--- config.mk ---
export PLATFORM = ihp-sg13g2
export DESIGN_NAME = r_station_q_flat
export DESIGN_NICKNAME = d
export VERILOG_FILES = /design/src/rtl/r_station_pkg.sv /design/src/rtl/r_station_q_if.sv /design/src/rtl/r_station_q_bundle_mem.sv /design/src/rtl/r_station_q.sv /design/src/flat_wrapper.sv
export SDC_FILE = /design/constraint.sdc
export NUM_CORES = 1
export LEC_CHECK = 0
export BUFFER_PORTS_ARGS = -buffer_cell sg13g2_buf_2
export CORE_UTILIZATION = 30
export CTS_CLUSTER_DIAMETER = 30
export DETAILED_ROUTE_END_ITERATION = 16
export GPL_ROUTABILITY_DRIVEN = 0
export SYNTH_ARGS = -nofsm -noshare
export SYNTH_HDL_FRONTEND = slang
export SYNTH_HIERARCHICAL = 1
export SYNTH_SLANG_ARGS = --single-unit
--- constraint.sdc ---
create_clock -name clk -period 6.7 [get_ports clk]
set_input_delay 0.335 -clock clk [delete_from_list [all_inputs] [get_ports clk]]
set_output_delay 0.335 -clock clk [all_outputs]
set_load 0.02 [all_outputs]
--- src/rtl/r_station_pkg.sv ---
// Shared constants and width helpers for the bundle reservation station.
// Imported by the interface, the storage block and the control top.
package r_station_pkg;

    localparam int unsigned DEF_UOP_W  = 20;
    localparam int unsigned DEF_DATA_W = 16;
    localparam int unsigned DEF_SLOTS  = 3;
    localparam int unsigned DEF_DEPTH  = 4;

    localparam logic [19:0] NOP_UOP = 20'h00F00;

    function automatic int unsigned cnt_w(input int unsigned n);
        return $clog2(n + 1);
    endfunction

    function automatic int unsigned ptr_w(input int unsigned n);
        return $clog2(n);
    endfunction

    function automatic int unsigned slot_lsb(input int unsigned idx,
                                             input int unsigned w);
        return idx * w;
    endfunction

    function automatic int unsigned sat_count(input int unsigned c,
                                              input int unsigned s);
        return (c > s) ? s : c;
    endfunction

endpackage

--- src/rtl/r_station_q_if.sv ---
// Decoder, scheduler and memory-side signals of the reservation station.
// The station binds the slave modport; its environment binds master.
interface r_station_q_if
    import r_station_pkg::*;
#(
    parameter int unsigned UOP_W  = DEF_UOP_W,
    parameter int unsigned DATA_W = DEF_DATA_W,
    parameter int unsigned SLOTS  = DEF_SLOTS,
    parameter int unsigned DEPTH  = DEF_DEPTH
) ();

    localparam int unsigned CW    = cnt_w(SLOTS);
    localparam int unsigned OCC_W = cnt_w(DEPTH);

    logic                   id_valid;
    logic                   id_ready;
    logic [SLOTS*UOP_W-1:0] id_uops;
    logic [CW-1:0]          id_uop_count;
    logic [DATA_W-1:0]      id_k16;
    logic [UOP_W-1:0]       ex_uop_next;
    logic                   ex_uop_valid;
    logic                   ex_sched_ack;
    logic [UOP_W-1:0]       ex_uop_last;
    logic [DATA_W-1:0]      mem_data_in;
    logic                   mem_data_wr;
    logic [DATA_W-1:0]      ex_data_out;
    logic                   flush;
    logic [OCC_W-1:0]       occupancy;

    modport slave (
        input  id_valid, id_uops, id_uop_count, id_k16,
        input  ex_sched_ack, mem_data_in, mem_data_wr, flush,
        output id_ready, ex_uop_next, ex_uop_valid, ex_uop_last,
        output ex_data_out, occupancy
    );

    modport master (
        output id_valid, id_uops, id_uop_count, id_k16,
        output ex_sched_ack, mem_data_in, mem_data_wr, flush,
        input  id_ready, ex_uop_next, ex_uop_valid, ex_uop_last,
        input  ex_data_out, occupancy
    );

endinterface

--- src/rtl/r_station_q_bundle_mem.sv ---
// DEPTH-entry bundle store: full write at tail, operand write at head,
// asynchronous read of the head entry.
module rs_bundle_mem
    import r_station_pkg::*;
#(
    parameter int unsigned UOP_W  = DEF_UOP_W,
    parameter int unsigned DATA_W = DEF_DATA_W,
    parameter int unsigned SLOTS  = DEF_SLOTS,
    parameter int unsigned DEPTH  = DEF_DEPTH,
    localparam int unsigned CW    = cnt_w(SLOTS),
    localparam int unsigned PW    = ptr_w(DEPTH)
) (
    input  logic                   clk,
    input  logic                   a_rst,
    input  logic                   wr_en,
    input  logic [PW-1:0]          wr_ptr,
    input  logic [CW-1:0]          wr_count,
    input  logic [SLOTS*UOP_W-1:0] wr_uops,
    input  logic [DATA_W-1:0]      wr_operand,
    input  logic                   op_wr_en,
    input  logic [DATA_W-1:0]      op_wr_data,
    input  logic [PW-1:0]          rd_ptr,
    output logic [CW-1:0]          rd_count,
    output logic [SLOTS*UOP_W-1:0] rd_uops,
    output logic [DATA_W-1:0]      rd_operand
);

    logic [CW-1:0]          cnt_q [DEPTH];
    logic [SLOTS*UOP_W-1:0] uop_q [DEPTH];
    logic [DATA_W-1:0]      opr_q [DEPTH];

    always_ff @(posedge clk) begin
        if (!a_rst) begin
            for (int i = 0; i < int'(DEPTH); i++) begin
                cnt_q[i] <= '0;
                uop_q[i] <= '0;
                opr_q[i] <= '0;
            end
        end else begin
            for (int i = 0; i < int'(DEPTH); i++) begin
                if (wr_en && wr_ptr == PW'(i)) begin
                    cnt_q[i] <= wr_count;
                    uop_q[i] <= wr_uops;
                    opr_q[i] <= wr_operand;
                end else if (op_wr_en && rd_ptr == PW'(i)) begin
                    opr_q[i] <= op_wr_data;
                end
            end
        end
    end

    assign rd_count   = cnt_q[rd_ptr];
    assign rd_uops    = uop_q[rd_ptr];
    assign rd_operand = opr_q[rd_ptr];

endmodule

--- src/rtl/r_station_q.sv ---
// Bundle reservation station: queues decoded bundles and issues one
// uop per scheduler ack in program order.
module r_station_q
    import r_station_pkg::*;
#(
    parameter int unsigned UOP_W  = DEF_UOP_W,
    parameter int unsigned DATA_W = DEF_DATA_W,
    parameter int unsigned SLOTS  = DEF_SLOTS,
    parameter int unsigned DEPTH  = DEF_DEPTH
) (
    input  logic        clk,
    input  logic        a_rst,
    r_station_q_if.slave bus
);

    localparam int unsigned CW    = cnt_w(SLOTS);
    localparam int unsigned PW    = ptr_w(DEPTH);
    localparam int unsigned OCC_W = cnt_w(DEPTH);
    localparam logic [UOP_W-1:0] NOP = UOP_W'(NOP_UOP);

    logic [PW-1:0]          head;
    logic [PW-1:0]          tail;
    logic [OCC_W-1:0]       occ;
    logic [CW-1:0]          idx;
    logic [UOP_W-1:0]       last_q;
    logic [CW-1:0]          rd_count;
    logic [SLOTS*UOP_W-1:0] rd_uops;
    logic [DATA_W-1:0]      rd_operand;
    logic [CW-1:0]          st_count;
    logic                   valid;
    logic                   accept;
    logic                   push;
    logic                   fire;
    logic                   pop;
    logic                   op_wr;

    assign st_count = CW'(sat_count(int'(bus.id_uop_count), SLOTS));
    assign valid    = occ != '0;
    assign accept   = bus.id_valid & bus.id_ready;
    // Empty bundles are handshaken away without taking a slot.
    assign push     = accept & (st_count != '0) & ~bus.flush;
    assign fire     = bus.ex_sched_ack & valid;
    assign pop      = fire & (idx == rd_count - CW'(1));
    assign op_wr    = bus.mem_data_wr & valid & ~pop & ~bus.flush;

    assign bus.id_ready     = (occ != OCC_W'(DEPTH)) & a_rst;
    assign bus.ex_uop_valid = valid;
    assign bus.ex_uop_next  = valid
                            ? rd_uops[slot_lsb(idx, UOP_W) +: UOP_W]
                            : NOP;
    assign bus.ex_uop_last  = last_q;
    assign bus.ex_data_out  = valid ? rd_operand : '0;
    assign bus.occupancy    = occ;

    always_ff @(posedge clk) begin
        if (!a_rst) begin
            head   <= '0;
            tail   <= '0;
            occ    <= '0;
            idx    <= '0;
            last_q <= NOP;
        end else if (bus.flush) begin
            head <= '0;
            tail <= '0;
            occ  <= '0;
            idx  <= '0;
        end else begin
            if (push) tail <= tail + PW'(1);
            if (fire) begin
                last_q <= bus.ex_uop_next;
                if (pop) begin
                    head <= head + PW'(1);
                    idx  <= '0;
                end else begin
                    idx <= idx + CW'(1);
                end
            end
            if (push && !pop) occ <= occ + OCC_W'(1);
            else if (pop && !push) occ <= occ - OCC_W'(1);
        end
    end

    rs_bundle_mem #(
        .UOP_W  (UOP_W),
        .DATA_W (DATA_W),
        .SLOTS  (SLOTS),
        .DEPTH  (DEPTH)
    ) u_mem (
        .clk        (clk),
        .a_rst      (a_rst),
        .wr_en      (push),
        .wr_ptr     (tail),
        .wr_count   (st_count),
        .wr_uops    (bus.id_uops),
        .wr_operand (bus.id_k16),
        .op_wr_en   (op_wr),
        .op_wr_data (bus.mem_data_in),
        .rd_ptr     (head),
        .rd_count   (rd_count),
        .rd_uops    (rd_uops),
        .rd_operand (rd_operand)
    );

endmodule

--- src/flat_wrapper.sv ---
// flat-port wrapper written by rule: the top's interface ports become plain ports
module r_station_q_flat import r_station_pkg::*;
#(
    parameter int unsigned UOP_W  = DEF_UOP_W,
    parameter int unsigned DATA_W = DEF_DATA_W,
    parameter int unsigned SLOTS  = DEF_SLOTS,
    parameter int unsigned DEPTH  = DEF_DEPTH
)
  (clk, a_rst, bus_id_valid, bus_id_uops, bus_id_uop_count, bus_id_k16, bus_ex_sched_ack, bus_mem_data_in, bus_mem_data_wr, bus_flush, bus_id_ready, bus_ex_uop_next, bus_ex_uop_valid, bus_ex_uop_last, bus_ex_data_out, bus_occupancy);
  r_station_q_if #(.UOP_W(UOP_W), .DATA_W(DATA_W), .SLOTS(SLOTS), .DEPTH(DEPTH)) bus_i ();
  input  logic clk;
  input  logic a_rst;
  input wire logic [$bits(bus_i.id_valid)-1:0] bus_id_valid;
  input wire logic [$bits(bus_i.id_uops)-1:0] bus_id_uops;
  input wire logic [$bits(bus_i.id_uop_count)-1:0] bus_id_uop_count;
  input wire logic [$bits(bus_i.id_k16)-1:0] bus_id_k16;
  input wire logic [$bits(bus_i.ex_sched_ack)-1:0] bus_ex_sched_ack;
  input wire logic [$bits(bus_i.mem_data_in)-1:0] bus_mem_data_in;
  input wire logic [$bits(bus_i.mem_data_wr)-1:0] bus_mem_data_wr;
  input wire logic [$bits(bus_i.flush)-1:0] bus_flush;
  output wire logic [$bits(bus_i.id_ready)-1:0] bus_id_ready;
  output wire logic [$bits(bus_i.ex_uop_next)-1:0] bus_ex_uop_next;
  output wire logic [$bits(bus_i.ex_uop_valid)-1:0] bus_ex_uop_valid;
  output wire logic [$bits(bus_i.ex_uop_last)-1:0] bus_ex_uop_last;
  output wire logic [$bits(bus_i.ex_data_out)-1:0] bus_ex_data_out;
  output wire logic [$bits(bus_i.occupancy)-1:0] bus_occupancy;
  assign bus_i.id_valid = bus_id_valid;
  assign bus_i.id_uops = bus_id_uops;
  assign bus_i.id_uop_count = bus_id_uop_count;
  assign bus_i.id_k16 = bus_id_k16;
  assign bus_i.ex_sched_ack = bus_ex_sched_ack;
  assign bus_i.mem_data_in = bus_mem_data_in;
  assign bus_i.mem_data_wr = bus_mem_data_wr;
  assign bus_i.flush = bus_flush;
  assign bus_id_ready = bus_i.id_ready;
  assign bus_ex_uop_next = bus_i.ex_uop_next;
  assign bus_ex_uop_valid = bus_i.ex_uop_valid;
  assign bus_ex_uop_last = bus_i.ex_uop_last;
  assign bus_ex_data_out = bus_i.ex_data_out;
  assign bus_occupancy = bus_i.occupancy;
  r_station_q #(.UOP_W(UOP_W), .DATA_W(DATA_W), .SLOTS(SLOTS), .DEPTH(DEPTH)) u_core (.clk(clk), .a_rst(a_rst), .bus(bus_i));
endmodule
==> impl_results.md, run 1 <==
* Status: complete, but fails checks
* Failing checks: fanout limit
* Row cnt at 83
* Flop pwr share at 0.420
* Largest net degree at the start of global routing at 17
* Clk sink count at 341
* CP Capture Type: output port
* Min-Delay Endpoint: u_core/u_mem/uop_q[1][53]
* Worst Hold Class: in2reg
* Leakage at 4000 nW
* Slew headroom at 0.824
* Metal2 global-route usage at 0.163
* CTS Buf Count at 108
* Height of the die at 351 um
* Area grow syn2layout at 32.0%
* Vias at 12672
* GR Util Metal4 at 0.000649
* Ports at 161
* Sequential area share after synthesis at 0.558
* Reg-to-reg slack, setup at 3880 ps
* R2R cell count at 13
* Vias in the first global route at 13727
* Total power at 6.65 mW
* Ys flop type: dfrbpq_1
* VDD IR max at 2200 uV
* Slew Viols, Final at 0
* Worst-Skew Late Latency at 340 ps
* N_diodes at 0
* Worst EP arrival at 2640 ps
* Pint at 5.57 mW
* Layout cell share with drive strength beyond 1 at 0.162
* Clock Power Share at 0.555
* NetSw at 1.07 mW
* Worst reg2reg endpoint: u_core/u_mem/opr_q[1][13]
* Routed length on Metal2 at 33300 um
* Worst Setup Path Type: reg2out
* Cts hold-fix bufs at 0
* WL Metal3 at 34600 um
* TritonCTS clock tree: done
* Register Area at 0.0167 mm^2
* First-pass GRT wire length at 104000 um
* Cts repair resizes at 0
* Die footprint at 0.123 mm^2
* Port bufs at 160
* Hold_sp: bus_id_uops[53]
* Tap cells at 0
* Clock buffer depth at 3
* HPWL after DPL at 53100 um
* Pwr Density at 168 mW/mm^2
* Beginning of the critical path: u_core/head[1]
* Post-Route WL at 69500 um
* Final antenna-violating net count at 0
* Reg2reg start: u_core/head[0]
* Grt ovf at 0
* Area of the multi-input gates at 0.0102 mm^2
* Core area at 0.0989 mm^2
* Synth top area share at 0.558
* DRT Pass-1 Iters at 5
* Synth Register Bits at 341
* Crit-path max FO at 8
* Initial Util at 0.303
* Vias per cell at 5.77
* Top cells by area, synth: dfrbpq_1, a22oi_1, mux4_1, inv_1, mux2_1
* Number of max-cap violations at 0
* Final net count at 2226
* Layout Skew at 29.0 ps
* Setup violators final at 0
* Top post-synthesis cells by count: dfrbpq_1, a22oi_1, inv_1, mux4_1, mux2_1
* Cell variety after synth at 35
* Initial drt markers at 586
* # DRC at 0
* Comb power frac at 0.025
* WL/cell at 31.6 um
* Setup bufs post-CTS at 0
* Ys Warns at 5
* Clock Pin Slew Worst Setup and Hold Paths at 20 ps
* Critical Path RT at 6360 ps
* Root Buffer: buf_16
* Routing usage on Metal3 at 0.131
* Switching share of power at 0.161
* Synthesized area per cell at 20.2 um^2
* Count leader, synth: dfrbpq_1
* Synth Instances at 1486
* Final period util at 0.444
* Worst Tran Pin Value at 440 ps
* Netlist Area Pre-Place at 0.0300 mm^2
* Initial antenna violation count at 2
* Post-route setup TNS at 0 ps
* Crit path launch type: flip-flop
* Max Freq at 336 MHz
* Hold path cells at 3
* GRT busiest layer: Metal2
* Die width at 351 um
* Tmin final at 2980 ps
* Hold Slack at 202 ps
* Synth area leader: dfrbpq_1
* GRT Util Overall at 0.0730
* Max-fanout violation count at 1
* Filler cells at 5877
* RSZ-0062 raised after global routing: no
* Max H-tree Level at 4
* Fin. Hold Viols at 0
* DR WL Metal4 at 1670 um
==> sequential cells by signal, summed over array words and instances, names as in the netlist <==
name	cells
u_core/u_mem/uop_q	240
u_core/u_mem/cnt_q	8
u_core/bus.occupancy	3
u_core/head	2
u_core/bus.ex_uop_last	20
u_core/u_mem/opr_q	64
u_core/idx	2
u_core/tail	2
==> power by group through the flow <==
stage               combinational [mW]  sequential (mW)  clock (mW)
floorplan                       0.0970             2.81           0
global placement                 0.162             2.81           0
detailed placement               0.164             2.81           0
CTS                              0.165             2.79        3.70
global route                     0.187             2.79        3.80
finish                           0.169             2.79        3.69
==> cells in the final DEF (no fill, tap or decap), types with 4 or more instances in the layout <==
cell | synthesis | layout
dfrbpq_1 | 341 | 341
tiehi | 2 | 341
inv_1 | 291 | 311
a22oi_1 | 302 | 302
buf_2 | 36 | 160
buf_1 | 45 | 149
buf_16 | 3 | 116
mux4_1 | 78 | 78
mux2_1 | 69 | 69
nand2_1 | 66 | 66
and2_1 | 55 | 55
nor2_1 | 43 | 43
o21ai_1 | 22 | 22
nor3_2 | 19 | 19
buf_8 | 16 | 18
inv_2 | 0 | 18
a21o_1 | 17 | 17
inv_4 | 0 | 10
nor2b_1 | 9 | 9
a21oi_1 | 9 | 9
nor2b_2 | 6 | 6
a21oi_2 | 6 | 6
nand2b_1 | 5 | 5
xnor2_1 | 4 | 4
nand3_1 | 4 | 4
nand4_1 | 4 | 4
nand3b_1 | 4 | 4
==> kinds of logic after synthesis <==
kind of cell | count (synthesis) | share of synthesized area
simple gates | 224 | 0.0677
mux | 147 | 0.141
flops | 341 | 0.558
xor+xnor | 6 | 0.00291
compound gates | 357 | 0.129
buf+inv | 409 | 0.101
other cells | 2 | 0.000485
==> metal layers <==
metal | part of all wire | vias to the layer above
Metal1 | - | 6549
Metal2 | 0.48 | 5857
Metal3 | 0.50 | 262
Metal4 | 0.024 | 4
Metal5 | 0.00040 | -
==> worst max path at each step <==
| stage | to | slack (ps) | cells past startpoint |
|---|---|---|---|
| after floorplan | u_core/u_mem/opr_q[0][10] | 4440 | 15 |
| after global placement | u_core/u_mem/opr_q[1][14] | 3970 | 13 |
| after detailed placement | u_core/u_mem/opr_q[1][13] | 3860 | 13 |
| after CTS | bus_ex_uop_next[19] | 3690 | 9 |
| after global routing | bus_ex_uop_next[10] | 3440 | 9 |
| final | bus_ex_uop_next[10] | 3720 | 9 |
==> critical path, cell delays in order (launching register included) <==
cell and delay, ps:
dfrbpq_1 290, buf_1 220, buf_1 200, buf_1 340
buf_1 350, mux4_1 300, mux2_1 170, a22oi_1 150
nand2_1 150, buf_2 140
==> final cells by class <==
cell class,count,area share
Sequential cell,341,0.422
Multi-Input combinational cell,734,0.259
Clock buffer,134,0.144
Timing Repair Buffer,309,0.0640
Tie cell,341,0.0626
Inverter,291,0.0400
Clock inverter,48,0.00881
==> stage by stage <==
stage / setup slack, ps / utilization / instances / instance area, um^2
3_3_place_gp: 3970 / 0.339 / 2016 / 33500
2_1_floorplan: 4440 / - / 1825 / 32400
3_5_place_dp: 3860 / 0.339 / 2016 / 33500
4_1_cts: 3690 / 0.400 / 2198 / 39600
5_1_grt: 3440 / 0.400 / 2198 / 39600
6_report: 3720 / 0.400 / 2198 / 39600
No activity file was read; power rests on OpenSTA's default activity.
==> inputs of run 2 (changes only) <==
--- a/config.mk
+++ b/config.mk
@@ -5,6 +5,7 @@
 export SDC_FILE = /design/constraint.sdc
 export NUM_CORES = 1
 export LEC_CHECK = 0
+export ABC_AREA = 1
 export BUFFER_PORTS_ARGS = -buffer_cell sg13g2_buf_2
 export CORE_UTILIZATION = 30
 export CTS_CLUSTER_DIAMETER = 30
==> constraint.sdc (replaced) <==
create_clock -name clk -period 2.6 [get_ports clk]
set_input_delay 0.13 -clock clk [delete_from_list [all_inputs] [get_ports clk]]
set_output_delay 0.13 -clock clk [all_outputs]
set_load 0.02 [all_outputs]
==> run 2 against run 1 <==
The run still ends with fanout limit unresolved; clock skew fell by 20 ps; global-route usage rose by 0.68 points; hold slack got worse by 150 ps; design area rose by 3.9%; non-clock buffer count rose by 70; sequential share of layout area fell by 1.6 points; count of clock-buffer cells in the layout rose by 19; setup slack got worse by 3500 ps; largest power group unchanged; synthesized cell count rose by 29%; first-iteration DRC count rose by 41%.
==> impl_results.md, run 2 <==
* Root Buffer: buf_16
* Post-layout util at 0.415
* Initial Util at 0.303
* DR WL Metal4 at 1810 um
* Top post-synthesis cells by count: nand2_1, dfrbpq_1, o21ai_1, nand3_1, a22oi_1
* First-pass GRT wire length at 114000 um
* Critical path depth in cells at 12
* Status: complete, but fails checks
* Netlist Area Pre-Place at 0.0301 mm^2
* Vias per cell at 5.57
* Row cnt at 83
* RSZ-0062 raised after global routing: no
* WL/cell at 28.1 um
* Critical Path RT at 2470 ps
* Synth Instances at 1922
* Routing usage on Metal3 at 0.152
* Crit-path max FO at 8
* Tap cells at 0
* Max H-tree Level at 4
* N_diodes at 0
* Flop pwr share at 0.394
* Simple-Gate Fraction of Synth Area at 0.215
* Vias in the first global route at 15960
* Layout Skew at 8.70 ps
* Multiplexer area fraction after synthesis at 0
* GRT busiest layer: Metal2
* Worst Setup Path Type: reg2out
* Clock buffer depth at 3
* Final net count at 2724
* Combinational family with the most area after synthesis: simple AND/OR/NAND/NOR gates
* Tmin final at 2330 ps
* Initial antenna violation count at 0
* Core area at 0.0991 mm^2
* Synthesized area per cell at 15.6 um^2
* Ports at 161
* NetSw at 3.00 mW
* XOR/XNOR Fraction of Synth Area at 0.00145
* Most frequent cells in the layout: nand2_1, dfrbpq_1, tiehi
* Synth Register Bits at 341
* Clk sink count at 341
* Initial drt markers at 827
* Final antenna-violating net count at 0
* Synth top area share at 0.556
* Pwr Density at 443 mW/mm^2
* VDD IR max at 13500 uV
* Leakage at 3900 nW
* Metal2 global-route usage at 0.167
* HPWL after DPL at 58000 um
* Synth area leader: dfrbpq_1
* Die width at 352 um
* GR Util Metal4 at 0.000136
* Final period util at 0.897
* Height of the die at 352 um
* CP top delay family: buffers and inverters
* Reg with most FFs: u_core/u_mem/uop_q
* Slew Viols, Final at 0
* DRT Pass-1 Iters at 5
* Worst EP arrival at 2200 ps
* Vias at 15110
* Clock Power Share at 0.583
* Switching share of power at 0.165
* Layout cell share with drive strength beyond 1 at 0.148
* Critical-path cell list: inv_1 > nand2_1 > inv_2 > buf_1 > buf_1 > buf_1 > a22oi_1 > nand2_1 > o21ai_1 > o21ai_1 > and2_1 > buf_2
* Largest net degree at the start of global routing at 17
* CP Capture Type: output port
* Top cells by area, synth: dfrbpq_1, nand2_1, o21ai_1, a22oi_1, nand3_1
* WL Metal3 at 39600 um
* Fin. Hold Viols at 0
* R2R cell count at 18
* # DRC at 0
* Comb power frac at 0.023
* Commonest non-fill, non-tap cell in the layout: nand2_1
* Post-route setup TNS at 0 ps
* Grt ovf at 0
* Port bufs at 160
* Ys flop type: dfrbpq_1
* Hold path cells at 3
* Pint at 15.2 mW
* Max reg flops at 240
* Worst-Skew Late Latency at 330 ps
* TritonCTS clock tree: done
* Die footprint at 0.124 mm^2
* Ys Warns at 5
* Count leader, synth: nand2_1
* Crit-path max cell delay at 270 ps
* Setup violators final at 0
* GRT Util Overall at 0.0799
* Number of max-cap violations at 0
* CP max stage cell: buf_1
* Max-fanout violation count at 1
* Filler cells at 6073
* Clock Pin Slew Worst Setup and Hold Paths at 20 ps
* Crit path launch type: flip-flop
* Worst Tran Pin Value at 644 ps
* Post-Route WL at 76300 um
* Cell variety after synth at 28
* Worst Hold Class: in2reg
* Crit-path most repeated cell: buf_1
* Sequential area share after synthesis at 0.556
* Max Freq at 429 MHz
* Crit path buffers/inverters at 6
* Failing checks: fanout limit
* Post-synthesis compound-gate area fraction at 0.154
* Area grow syn2layout at 36.8%
* CTS Buf Count at 122
* Routed length on Metal2 at 34700 um
* Slew headroom at 0.743
## run 2: cell types whose count changed after synthesis, sizes merged, moves of 69 or more
cell   previous run  this run
inv             291       139
mux2             69         0
mux4             78         0
nand2            67       497
nand3             4       176
o21ai            22       296
a22oi           302       156
## run 2: kinds of logic (layout without fill, tap and decap cells)
group,after synthesis,count (layout)
and+or+nand+nor,819,819
AOI/OAI and AO/OA,478,478
DFF,341,341
xor gates and xnor gates,3,3
buffers and inverters,279,732
other,2,341
## run 2: power groups by stage
stage / Sequential, mW / Clock, mW / Combinational, mW
floorplan: 7.22 / 0 / 0.228
global placement: 7.23 / 0 / 0.399
detailed placement: 7.23 / 0 / 0.399
CTS: 7.18 / 10.7 / 0.409
global route: 7.18 / 10.9 / 0.469
finish: 7.18 / 10.6 / 0.418
## run 2: final timing paths
kind                               endpoint                      start  slack, ps
setup / recovery        bus_ex_uop_next[13]             u_core/head[0]        270
hold / removal     u_core/u_mem/uop_q[0][1]             bus_id_uops[1]         50
hold reg to reg   u_core/bus.ex_uop_last[5]  u_core/bus.ex_uop_last[5]        280
setup reg to reg   u_core/u_mem/opr_q[1][3]             u_core/head[0]        280
## run 2: layer usage
layer,vias to the layer above,share of wire
Metal3,280,0.52
Metal4,12,0.024
Metal1,7884,-
Metal5,-,0.0022
Metal2,6934,0.46
## run 2: timing repair
item / CTS / global route
endpoints found under the setup margin: 0 / 15
gates resized for setup: 0 / 6
endpoints found under the hold margin: 15 / 0
hold buffers: 7 / 0
setup buffers: 0 / 4
## run 2: layout make-up
class	instances	area (um^2)	share of cell area
tie cells	341	2470	0.0602
flip-flops and latches	341	16700	0.406
clock buffers	153	6420	0.156
multi-input cells	1300	11100	0.271
clock inverters	61	415	0.0101
repair buffers	379	3180	0.0772
inverters	139	795	0.0193
## run 2: per-stage QoR
stage | area (um^2) | hold WS [ps] | cells | power, mW | worst slack, ps
CTS | 41100 | 0.830 | 2710 | 18.3 | 18.2
global placement | 34100 | 275 | 2489 | 7.63 | 375
finish | 41100 | 50.6 | 2714 | 18.2 | 269
global route | 41100 | 7.54 | 2714 | 18.6 | 19.9
detailed placement | 34100 | 277 | 2489 | 7.63 | 333
floorplan | 32500 | 255 | 2261 | 7.45 | 721
## run 2: worst reg2reg max path: cells and delay by family (launching register included)
kind / cells / stage delay, ps
buffers and inverters: 5 / 610
DFF: 1 / 200
AOI/OAI and AO/OA: 1 / 90
and+or+nand+nor: 11 / 1160
xor gates and xnor gates: 1 / 140
==> inputs of run 3 (changes only) <==
--- a/config.mk
+++ b/config.mk
@@ -7,10 +7,13 @@
 export LEC_CHECK = 0
 export ABC_AREA = 1
 export BUFFER_PORTS_ARGS = -buffer_cell sg13g2_buf_2
+export CELL_PAD_IN_SITES_DETAIL_PLACEMENT = 0
+export CELL_PAD_IN_SITES_GLOBAL_PLACEMENT = 1
 export CORE_UTILIZATION = 30
 export CTS_CLUSTER_DIAMETER = 30
 export DETAILED_ROUTE_END_ITERATION = 16
-export GPL_ROUTABILITY_DRIVEN = 0
+export PLACE_DENSITY_LB_ADDON = 0.1
+export REMOVE_ABC_BUFFERS = 1
 export SYNTH_ARGS = -nofsm -noshare
 export SYNTH_HDL_FRONTEND = slang
 export SYNTH_HIERARCHICAL = 1
==> run 3 against run 2 <==
The run still ends with fanout limit unresolved; first-iteration DRC count down 35%; die area unchanged; clock skew shrank 0.96 ps; combinational power rose by 9.6%; critical path type unchanged; clock power rose by 25%.
==> impl_results.md, run 3 (synthesis gave the netlist of run 2 again) <==
* Status: complete, but fails checks
* Failing checks: fanout limit
* Final net count at 2829
* HPWL after DPL at 61900 um
* Worst Setup Path Type: reg2out
* Number of max-cap violations at 0
* Height of the die at 352 um
* Slew Viols, Final at 0
* Vias at 15262
* Flop pwr share at 0.345
* Worst-Skew Late Latency at 390 ps
* Largest net degree at the start of global routing at 17
* TritonCTS clock tree: done
* Min setup slack post-route at 194 ps
* Final antenna-violating net count at 0
* Design Area, Final at 0.0436 mm^2
* First-pass GRT wire length at 123000 um
* Vias in the first global route at 16531
* Clk sink count at 341
* CP top delay family: buffers and inverters
* CP Capture Type: output port
* Max reg flops at 240
* Layout Skew at 7.74 ps
* Fin. Hold Viols at 0
* Root Buffer: buf_16
* Vias per cell at 5.45
* Die footprint at 0.124 mm^2
* Worst EP arrival at 2280 ps
* Clock Power Share at 0.633
* Routability-driven placement congestion ratio at 0.494
* Initial drt markers at 538
* Worst Tran Pin Value at 652 ps
* CTS Buf Count at 175
* Max Freq at 416 MHz
* Area grow syn2layout at 45.1%
* Row cnt at 83
* Most frequent cells in the layout: nand2_1, dfrbpq_1, tiehi
* Initial antenna violation count at 0
* Setup violators final at 0
* Comb power frac at 0.022
* Pwr Density at 478 mW/mm^2
* N_diodes at 0
* # DRC at 0
* Placed cell area at 0.0341 mm^2
* GRT Util Overall at 0.0876
* Post-place setup slack at 187 ps
* Final period util at 0.926
* NetSw at 3.43 mW
* Reg with most FFs: u_core/u_mem/uop_q
* Clock buffer depth at 4
* Crit-path max FO at 8
* Die width at 352 um
* Tap cells at 0
* Crit path launch type: flip-flop
* WL Metal3 at 42200 um
* VDD IR max at 13700 uV
* Pint at 17.4 mW
* Grt ovf at 0
* Tmin final at 2410 ps
* Critical-path cell list: inv_1 > nand2_1 > inv_2 > buf_1 > buf_2 > buf_1 > a22oi_1 > nand2_1 > o21ai_1 > o21ai_1 > and2_1 > buf_2
* Post-Route WL at 82800 um
* Routed length on Metal2 at 39700 um
* Max H-tree Level at 5
* Slew headroom at 0.740
* CP max stage cell: buf_1
* Crit-path max cell delay at 240 ps
* DR WL Metal4 at 855 um
* Critical Path RT at 2470 ps
* Max-fanout violation count at 1
* WL/cell at 29.6 um
* Clock Pin Slew Worst Setup and Hold Paths at 20 ps
* Crit path buffers/inverters at 6
* RSZ-0062 raised after global routing: yes
* Leakage at 3770 nW
* Switching share of power at 0.164
* Ports at 161
* Commonest non-fill, non-tap cell in the layout: nand2_1
* DRT Pass-1 Iters at 4
* Core area at 0.0991 mm^2
* Initial Util at 0.303
* Worst Hold Class: in2reg
* Layout cell share with drive strength beyond 1 at 0.145
* Port bufs at 160
## run 3: metal layers
layer	global-route usage	up-vias	share of wire
Metal2	0.187	7028	0.48
Metal4	0.000851	0	0.010
Metal5	0	-	0
Metal3	0.163	134	0.51
Metal1	-	8100	-
## run 3: timing repair
item	CTS	global route
hold buffers	57	0
resized for setup	0	5
hold endpoints to repair	206	0
setup buffers	0	3
endpoints found under the setup margin	0	24
## run 3: path summary, 6_finish.rpt
check                                 start                         to  slack, ps  depth (start not counted)
hold / removal              bus_id_uops[18]  u_core/u_mem/uop_q[3][18]         20                          3
setup / recovery             u_core/head[1]         bus_ex_uop_next[5]        190                         12
setup reg to reg             u_core/head[0]   u_core/u_mem/opr_q[0][1]        390                         17
hold reg to reg   u_core/bus.ex_uop_last[6]  u_core/bus.ex_uop_last[6]        280                          2
## run 3: worst min-delay path, cell delays in order
cell     delay (ps)
buf_2            60
inv_1           100
o21ai_1          80
## run 3: power by group through the flow
stage / Combinational [mW] / Sequential [mW] / Clock (mW)
finish: 0.458 / 7.18 / 13.2
global route: 0.518 / 7.18 / 13.6
CTS: 0.459 / 7.18 / 13.3
detailed placement: 0.404 / 7.23 / 0
global placement: 0.406 / 7.23 / 0
floorplan: 0.197 / 7.22 / 0
## run 3: metrics by stage
| stage | hold WS (ps) | power, mW | util | cells | TNS (ps) |
|---|---|---|---|---|---|
| global route | 13.7 | 21.3 | 0.440 | 2798 | -43.4 |
| detailed placement | 278 | 7.63 | 0.344 | 2492 | 0 |
| global placement | 276 | 7.63 | 0.344 | 2492 | 0 |
| floorplan | 217 | 7.42 | - | 2121 | -69220 |
| CTS | 2.68 | 20.9 | 0.440 | 2795 | 0 |
| finish | 22.2 | 20.8 | 0.440 | 2798 | 0 |
## run 3: layout make-up
cell class | instances | area [um^2]
flip-flops and latches | 341 | 16700
fillers | 6068 | 55500
clock inverters | 64 | 386
multi-input cells | 1300 | 11100
inverters | 139 | 795
clock buffers | 182 | 8150
repair buffers | 431 | 3960
tie cells | 341 | 2470
